<file path="src/rtl/lacc_pkg.sv">
// Shared constants and types for the lacc register file.
// Optional macro REGFILE_BYPASS_EN is consumed by lacc_reg_file.
package lacc_pkg;
  localparam int DATA_W  = 16;
  localparam int ADDR_W  = 4;
  localparam int ACC_IDX = 1;

  typedef logic [DATA_W-1:0] data_t;
  typedef logic [ADDR_W-1:0] reg_idx_t;

  localparam reg_idx_t ZERO_IDX = '0;
endpackage

</file>
<file path="src/rtl/reg_word.sv">
// One register-file word: write-enabled flop with asynchronous active-low clear.
module reg_word
  import lacc_pkg::*;
#(
  parameter int WIDTH = DATA_W
) (
  input  logic             clock,
  input  logic             reset_n,
  input  logic             en,
  input  logic [WIDTH-1:0] d,
  output logic [WIDTH-1:0] q
);

  always_ff @(posedge clock or negedge reset_n) begin
    if (!reset_n) begin
      q <= '0;
    end else if (en) begin
      q <= d;
    end
  end

endmodule

</file>
<file path="src/rtl/lacc_reg_file.sv">
// 16x16 register file with two operand read ports and a fixed accumulator port.
// Define REGFILE_BYPASS_EN to forward same-cycle write data onto matching read ports.
module lacc_reg_file #(
  parameter int DATA_W  = lacc_pkg::DATA_W,
  parameter int ADDR_W  = lacc_pkg::ADDR_W,
  parameter int ACC_IDX = lacc_pkg::ACC_IDX
) (
  input  logic              clock,
  input  logic              reset_n,
  input  logic [ADDR_W-1:0] Read1,
  input  logic [ADDR_W-1:0] Read2,
  input  logic [ADDR_W-1:0] WriteReg,
  input  logic [DATA_W-1:0] WriteData,
  input  logic              RegWrite,
  output logic [DATA_W-1:0] Data1,
  output logic [DATA_W-1:0] Data2,
  output logic [DATA_W-1:0] Data3,
  output logic [ADDR_W-1:0] AccIdx
);

  localparam int DEPTH = 2 ** ADDR_W;

  logic [DATA_W-1:0] regs [DEPTH];
  logic [DEPTH-1:1]  wr_en;

  // Index 0 is a constant zero, so no storage exists for it.
  assign regs[0] = '0;

  generate
    for (genvar gi = 1; gi < DEPTH; gi++) begin : g_word
      assign wr_en[gi] = RegWrite && (WriteReg == ADDR_W'(gi));

      reg_word #(
        .WIDTH (DATA_W)
      ) u_word (
        .clock   (clock),
        .reset_n (reset_n),
        .en      (wr_en[gi]),
        .d       (WriteData),
        .q       (regs[gi])
      );
    end
  endgenerate

`ifdef REGFILE_BYPASS_EN
  logic fwd_ok;
  assign fwd_ok = RegWrite && (WriteReg != ADDR_W'(lacc_pkg::ZERO_IDX));

  always_comb begin
    Data1 = regs[Read1];
    Data2 = regs[Read2];
    Data3 = regs[ACC_IDX];
    if (fwd_ok && (WriteReg == Read1))               Data1 = WriteData;
    if (fwd_ok && (WriteReg == Read2))               Data2 = WriteData;
    if (fwd_ok && (WriteReg == ADDR_W'(ACC_IDX)))    Data3 = WriteData;
  end
`else
  always_comb begin
    Data1 = regs[Read1];
    Data2 = regs[Read2];
    Data3 = regs[ACC_IDX];
  end
`endif

  assign AccIdx = ADDR_W'(ACC_IDX);

endmodule

</file>
<file path="config.mk">
export PLATFORM = asap7
export DESIGN_NAME = lacc_reg_file
export DESIGN_NICKNAME = d
export VERILOG_FILES = /design/src/rtl/lacc_pkg.sv /design/src/rtl/reg_word.sv /design/src/rtl/lacc_reg_file.sv
export SDC_FILE = /design/constraint.sdc
export NUM_CORES = 1
export LEC_CHECK = 0
export BUFFER_PORTS_ARGS = -buffer_cell BUFx2_ASAP7_75t_R
export CORE_MARGIN = 2
export CORE_UTILIZATION = 56
export CORNER = WC
export DETAILED_ROUTE_END_ITERATION = 8
export PLACE_DENSITY = 0.85
export SETUP_SLACK_MARGIN = 30.0
export SYNTH_ARGS = -nofsm -noshare
export SYNTH_HDL_FRONTEND = slang
export SYNTH_SLANG_ARGS = --single-unit
</file>
<file path="constraint.sdc">
# times in ps, capacitances in fF
create_clock -name clock -period 440 [get_ports clock]
set_input_delay 88 -clock clock [delete_from_list [all_inputs] [get_ports clock]]
set_output_delay 88 -clock clock [all_outputs]
set_load 1 [all_outputs]
</file>
==> results of run 1 <==
final cells by class:
cell class | count | area, um^2
Clock buffer | 54 | 8.33
Clock inverter | 1 | 0.0729
Fill cell | 1809 | 139
Inverter | 95 | 4.58
Multi-Input combinational cell | 1137 | 114
Sequential cell | 240 | 91.0
Tap cell | 148 | 4.32
Tie cell | 244 | 10.7
Timing Repair Buffer | 315 | 29.2
placed cells by master, fill, tap and decap left out, types with 3 or more instances in the layout:
master and n:
NOR2x1 82, BUFx2 179, NAND2x1 280, OA21x2 171
AOI22x1 42, OR3x1 44, AND2x2 108, AND2x4 4
INVx1 73, DFFASRHQNx1 240, AND3x1 21, AO221x1 11
TIELOx1 3, BUFx4 5, AOI221x1 11, AND3x4 4
AO21x1 186, BUFx5 6, BUFx10 4, INVx2 20
OR4x1 4, OR5x1 5, AO32x1 32, BUFx6f 64
BUFx8 39, OA31x2 21, BUFx3 72, OA211x2 107
TIEHIx1 241
cells by family after synthesis:
family                 count (synthesis)  share of synthesized area
DFF                                  240                      0.400
other                                  2                   0.000385
buffers and inverters                287                     0.0958
and+or+nand+nor                      556                      0.220
AOI/OAI and AO/OA                    581                      0.284
stage by stage:
stage | setup slack, ps | TNS, ps
after floorplan | 14.8 | 0
final | -126 | -3605
after CTS | -126 | -3641
after global placement | -50.7 | -1443
after detailed placement | -52.3 | -1489
after global routing | -141 | -4103
path summary, 6_finish.rpt:
| path | start | to | slack [ps] | cells past startpoint |
|---|---|---|---|---|
| worst min-delay path | reset_n | g_word[13].u_word.q[10] | 20 | 4 |
| min in group clock | WriteData[9] | g_word[3].u_word.q[9] | 26 | 3 |
| max in group asynchronous | reset_n | g_word[11].u_word.q[7] | 327 | 4 |
| worst min register to register | g_word[5].u_word.q[11] | g_word[5].u_word.q[11] | 103 | 2 |
| worst max register to register | g_word[7].u_word.q[1] | g_word[7].u_word.q[1] | 179 | 4 |
| worst max-delay path | g_word[7].u_word.q[7] | Data2[7] | -126 | 5 |
worst reg2reg max path, stage by stage, from the launching register on:
cell	delay (ps)
DFFASRHQNx1	114
BUFx2	46
BUFx2	30
NOR2x1	16
AO21x1	29
power by group through the flow:
stage,sequential [W],clock (W),combinational [W]
floorplan,0.000723,0,0.000484
global placement,0.000740,0,0.000550
detailed placement,0.000741,0,0.000559
CTS,0.000729,0.000460,0.000612
global route,0.000738,0.000479,0.000655
finish,0.000732,0.000462,0.000631
layer usage:
layer,wire [um],global-route usage,part of all wire
M3,3090,0.263,0.51
M2,1720,0.268,0.28
M5,210,0.0244,0.034
M4,1090,0.0336,0.18
M7,0,0,0
M6,0,0,0
what timing repair did:
item                       4_1_cts  5_1_grt
setup endpoints to repair       48       48
hold buffers                    19        0
hold endpoints to repair       285        0
pin swaps                       76       48
setup buffers                   65       13
==> metrics.yaml, run 1 <==
clock_tree:
  insertion_delay_ps: 153
  clock-root-buffer: "BUFx4"
  clk_pin_slew_ps: 24
  cts_buffer_depth: 3
  cts_buffers: 30
  htree_levels: 1
  clock-sinks: 240
  cts_tree: "done"
routing:
  routed_via_density: 8.11
  via_count: 18100
  drtAntennaViolNets: 0
  wl_per_cell_um: 2.73
  drc: 0
  dr.pass1.iters: 4
  drt_wl_total_um: 6110
  drt_iter0_drc: 577
synthesis:
  synth-seq-area-share: 0.400
  synthesis.area_um2: 227
  synth.distinct_cells: 32
  synth_ff_type: "DFFASRHQNx1"
  yosysTopAreaCell: "DFFASRHQNx1"
  syn_area_per_cell_um2: 0.136
  yosysWarnings: 1
  synth-seq-cells: 240
  syn-instance-count: 1666
  yosysMostFrequentCell: "NAND2x1"
  synth_area_leaders: "DFFASRHQNx1 (40%), NAND2x1 (11%), OA21x2 (7.7%)"
  synthTopCellsByCount: "NAND2x1 (280), DFFASRHQNx1 (240), AO21x1 (186)"
  synth_top_area_share: 0.400
  async_reset_ff_frac: 1.00
layout:
  largest-register: "g_word.u_word.q"
  final_nets: 2094
  drive_above_1_share: 0.389
  num_antenna_cells: 0
  stdcell_area_um2: 263
  finish.utilization: 0.654
  area_growth_pct: 15.5
  final_cells: 2234
  largest_registers: "g_word.u_word.q x240"
  largest_reg_flops: 240
timing:
  slew_headroom: 0.431
  maxSlewViolCount: 0
  fin_crit_ps: 566
  setup_slack_ps: -126
  fin_crit_sh: 1.29
  setup_viol: 32
  timing_worst_slew_pin_value_ps: 182
  hold_viol: 0
  clock-skew-final_ps: 0
  fin_hold_ws_ps: 19.9
  fmax_mhz: 1770
  rsz0062_at_grt: "true"
worst_setup_path:
  cp-end-kind: "primary output"
  critPathArrivalTime_ps: 478
  cp-start-kind: "register"
  critPathTopFamily: "compound AO/OA/AOI/OAI gates"
  crit_slowest_cell: "DFFASRHQNx1"
  worst-path-buf-inv: 1
  required_ps: 352
  cp_cell_sequence: "NAND2x1 > OA211x2 > OR3x1 > AO32x1 > BUFx3"
  path_class: "register to primary output"
  max_stage_delay_ps: 104
  worstPathMaxFanout: 3
hold_path:
  worst_hold_path_type: "primary input to async pin"
floorplan:
  core-area_um2: 401
  rows: 74
  initial_core_util: 0.566
  die_area_um2: 583
  die_w_um: 24.1
  die_h_um: 24.1
  design.portCount: 83
global_routing:
  grt_use_total: 0.121
  grt_max_degree: 76
  grt_pass1_wl_um: 9060
  globalRouteOverflowTotal: 0
  grt_pass1_vias: 15900
placed_design:
  dp_cells: 2083
  dp_hpwl_um: 4170
  place_area_um2: 245
  port_buffers: 78
  place_congestion: 0.625
power_and_ir_drop:
  p_switching_w: 0.000560
  pwr-share-seq: 0.401
  cellPowerDensity_nw_per_um2: 6950
  internal_power_w: 0.00126
  ir_worst_vdd_mv: 3.49
  p_comb_frac: 0.346
  p_sw_frac: 0.307
  power_frac_clock: 0.253
  finalPower_w: 0.00183
  p_leak_nw: 2500
run_status:
  status: "complete, but fails checks"
  violations: "setup timing"
run:
  drv_cap: 0
Note: power is estimated with default switching activity, not from simulation.
==> run 2, diff against run 1 <==
--- a/config.mk
+++ b/config.mk
@@ -7,10 +7,10 @@
 export LEC_CHECK = 0
 export BUFFER_PORTS_ARGS = -buffer_cell BUFx2_ASAP7_75t_R
 export CORE_MARGIN = 2
-export CORE_UTILIZATION = 56
+export CORE_UTILIZATION = 60
 export CORNER = WC
 export DETAILED_ROUTE_END_ITERATION = 8
-export PLACE_DENSITY = 0.85
+export PLACE_DENSITY = 0.86
 export SETUP_SLACK_MARGIN = 30.0
 export SYNTH_ARGS = -nofsm -noshare
 export SYNTH_HDL_FRONTEND = slang
==> constraint.sdc (replaced) <==
# times in ps, capacitances in fF
create_clock -name clock -period 700 [get_ports clock]
set_input_delay 140 -clock clock [delete_from_list [all_inputs] [get_ports clock]]
set_output_delay 140 -clock clock [all_outputs]
set_load 1 [all_outputs]
==> metrics.yaml, run 2 (same netlist as run 1, synthesis figures left out) <==
floorplan:
  design.portCount: 83  # unchanged
  die_area_um2: 550  # -5.6%
  die_w_um: 23.5  # -2.8%
  rows: 71  # -4.1%
  initial_core_util: 0.611  # +0.0453
  core-area_um2: 372  # -7.4%
  die_h_um: 23.5  # -2.8%
worst_setup_path:
  r2r_setup_slack_ps: 489  # +310 ps
  max_stage_delay_ps: 110  # +6 ps
  reg2reg_depth: 2  # -2
  worstPathMaxFanout: 65  # +62
  cp_cell_sequence: "BUFx3 > BUFx6f > OA211x2 > OR3x1 > AO32x1 > BUFx2"
  worst-path-buf-inv: 3  # +2
  cp-end-kind: "primary output"
  critPathArrivalTime_ps: 522  # +43 ps
  required_ps: 560  # +208 ps
  path_class: "primary input to primary output"
  critPathTopFamily: "compound AO/OA/AOI/OAI gates"
  crit_slowest_cell: "OA211x2"
  reg2reg_from: "g_word[9].u_word.q[6]"
  r2r_end: "g_word[9].u_word.q[6]"
  cp-start-kind: "primary input"
power_and_ir_drop:
  p_sw_frac: 0.312  # +0.00485
  internal_power_w: 0.000739  # -41%
  p_leak_nw: 2150  # -14%
  p_comb_frac: 0.322  # -0.024
  cellPowerDensity_nw_per_um2: 4420  # -36%
  power_frac_clock: 0.249  # -0.004
  pwr-share-seq: 0.428  # +0.027
  ir_worst_vdd_mv: 1.76  # -50%
  p_switching_w: 0.000336  # -40%
timing:
  fmax_mhz: 1510
  rsz0062_at_grt: "false"
  fin_crit_sh: 0.945
  timing_worst_slew_pin_value_ps: 276  # +93.5 ps
  clock-skew-final_ps: 0  # unchanged
  hold_viol: 0  # unchanged
  slew_headroom: 0.139  # -0.292
  setup_viol: 0  # -100%
  setup_tns_ps: 0  # +3605 ps
  maxSlewViolCount: 0  # unchanged
  fin_crit_ps: 662
global_routing:
  grt_pass1_wl_um: 8820  # -2.7%
  grt_use_total: 0.125  # +0.00390
  grt_max_degree: 88  # +16%
  globalRouteOverflowTotal: 0  # unchanged
  grt_pass1_vias: 14800  # -6.8%
clock_tree:
  clock-sinks: 240  # unchanged
  clock-root-buffer: "BUFx4"
  hold_buffers: 0  # -19
  ctsResizeCount: 0
  insertion_delay_ps: 155  # +2 ps
  cts_buffers: 30  # unchanged
  htree_levels: 1  # unchanged
  clk_pin_slew_ps: 24  # about the same
  post-cts-setup-buffers: 0  # -100%
  cts_buffer_depth: 3  # unchanged
  cts_tree: "done"
routing:
  routed_via_density: 8.37  # +3.2%
  drc: 0  # unchanged
  drt_iter0_drc: 517  # -10%
  drt_wl_total_um: 5910  # -3.3%
  wl_m2_um: 1610  # -6.5%
  dr.pass1.iters: 4  # unchanged
  wl_per_cell_um: 2.89  # +5.7%
  route.m3.wl_um: 2910  # -5.8%
  drtAntennaViolNets: 0  # unchanged
  wl_m4_um: 1160  # +6.9%
  via_count: 17100  # -5.6%
layout:
  n_fill_cell: 1832  # +1.3%
  final_nets: 1912  # -8.7%
  largest-register: "g_word.u_word.q"
  largest_reg_flops: 240  # unchanged
  num_antenna_cells: 0  # unchanged
  drive_above_1_share: 0.321  # -0.0675
  area_growth_pct: 7.28
  layout_commonest_cell: "NAND2x1"
  finish.utilization: 0.656  # +0.00183
  largest_registers: "g_word.u_word.q x240"
  mostFrequentLayoutCells: "NAND2x1 (280), TIEHIx1 (241), DFFASRHQNx1 (240)"
run:
  drv_cap: 0  # unchanged
hold_path:
  worst_hold_path_type: "primary input to async pin"
placed_design:
  port_buffers: 78  # unchanged
  dp_hpwl_um: 3930  # -5.9%
  place_congestion: 0.615  # -1.5%
run_status:
  status: "finished, final reports clean"
run 2: cell count changes in the layout (fill, tap and decap cells not counted), moves of 3 or more:
cell and delta:
BUFx6f -45, BUFx10 -3, BUFx2 -73, INVx1 +16, INVx2 -16, BUFx3 -59, BUFx8 -4
run 2: area by class of cell:
cell class	count	area (um^2)	area share
multi-input combinational	1137	114	0.469
inverter	95	4.29	0.0176
clock buffer	53	7.55	0.0310
tie	244	10.7	0.0438
sequential	240	91.0	0.373
tap	142	4.14	0.0170
timing repair buffer	133	11.8	0.0482
run 2: worst max path at each step:
stage,startpoint,end,slack (ps),depth (start not counted)
after floorplan,Read1[0],Data1[2],164,7
after global placement,Read2[0],Data2[5],59,8
after detailed placement,Read2[0],Data2[5],60,8
after CTS,Read2[0],Data2[5],58,8
after global routing,Read1[2],Data1[8],45,6
final,Read1[0],Data1[8],38,6
run 2: power groups by stage:
stage          Combinational [W]  Clock (W)  Sequential (W)
5_1_grt                 0.000362   0.000278        0.000466
2_1_floorplan           0.000301          0        0.000455
4_1_cts                 0.000344   0.000266        0.000460
3_5_place_dp            0.000342          0        0.000465
6_report                0.000347   0.000268        0.000461
3_3_place_gp            0.000338          0        0.000464
run 2: per-stage QoR:
step                      hold WS [ps]  setup WS (ps)  instances  instance area [um^2]  power, W
final                             7.54           38.2       2044                   244   0.00108
after global routing              1.17           45.1       2044                   244   0.00111
after CTS                         11.8           58.5       2044                   244   0.00107
after detailed placement           102           60.0       1991                   236  0.000807
after global placement             102           59.1       1991                   236  0.000802
after floorplan                   99.9            164       1908                   238  0.000756
run 2: worst register-to-register path, stage delays in order, from the launching register on:
cell and delay [ps]:
DFFASRHQNx1 115, NAND2x1 34, OA21x2 38
run 2: per-layer routing:
layer / part of all wire / GRT usage
M5: 0.038 / 0.0289
M6: 0 / 0
M2: 0.27 / 0.278
M7: 0 / 0
M3: 0.49 / 0.261
M4: 0.20 / 0.0442
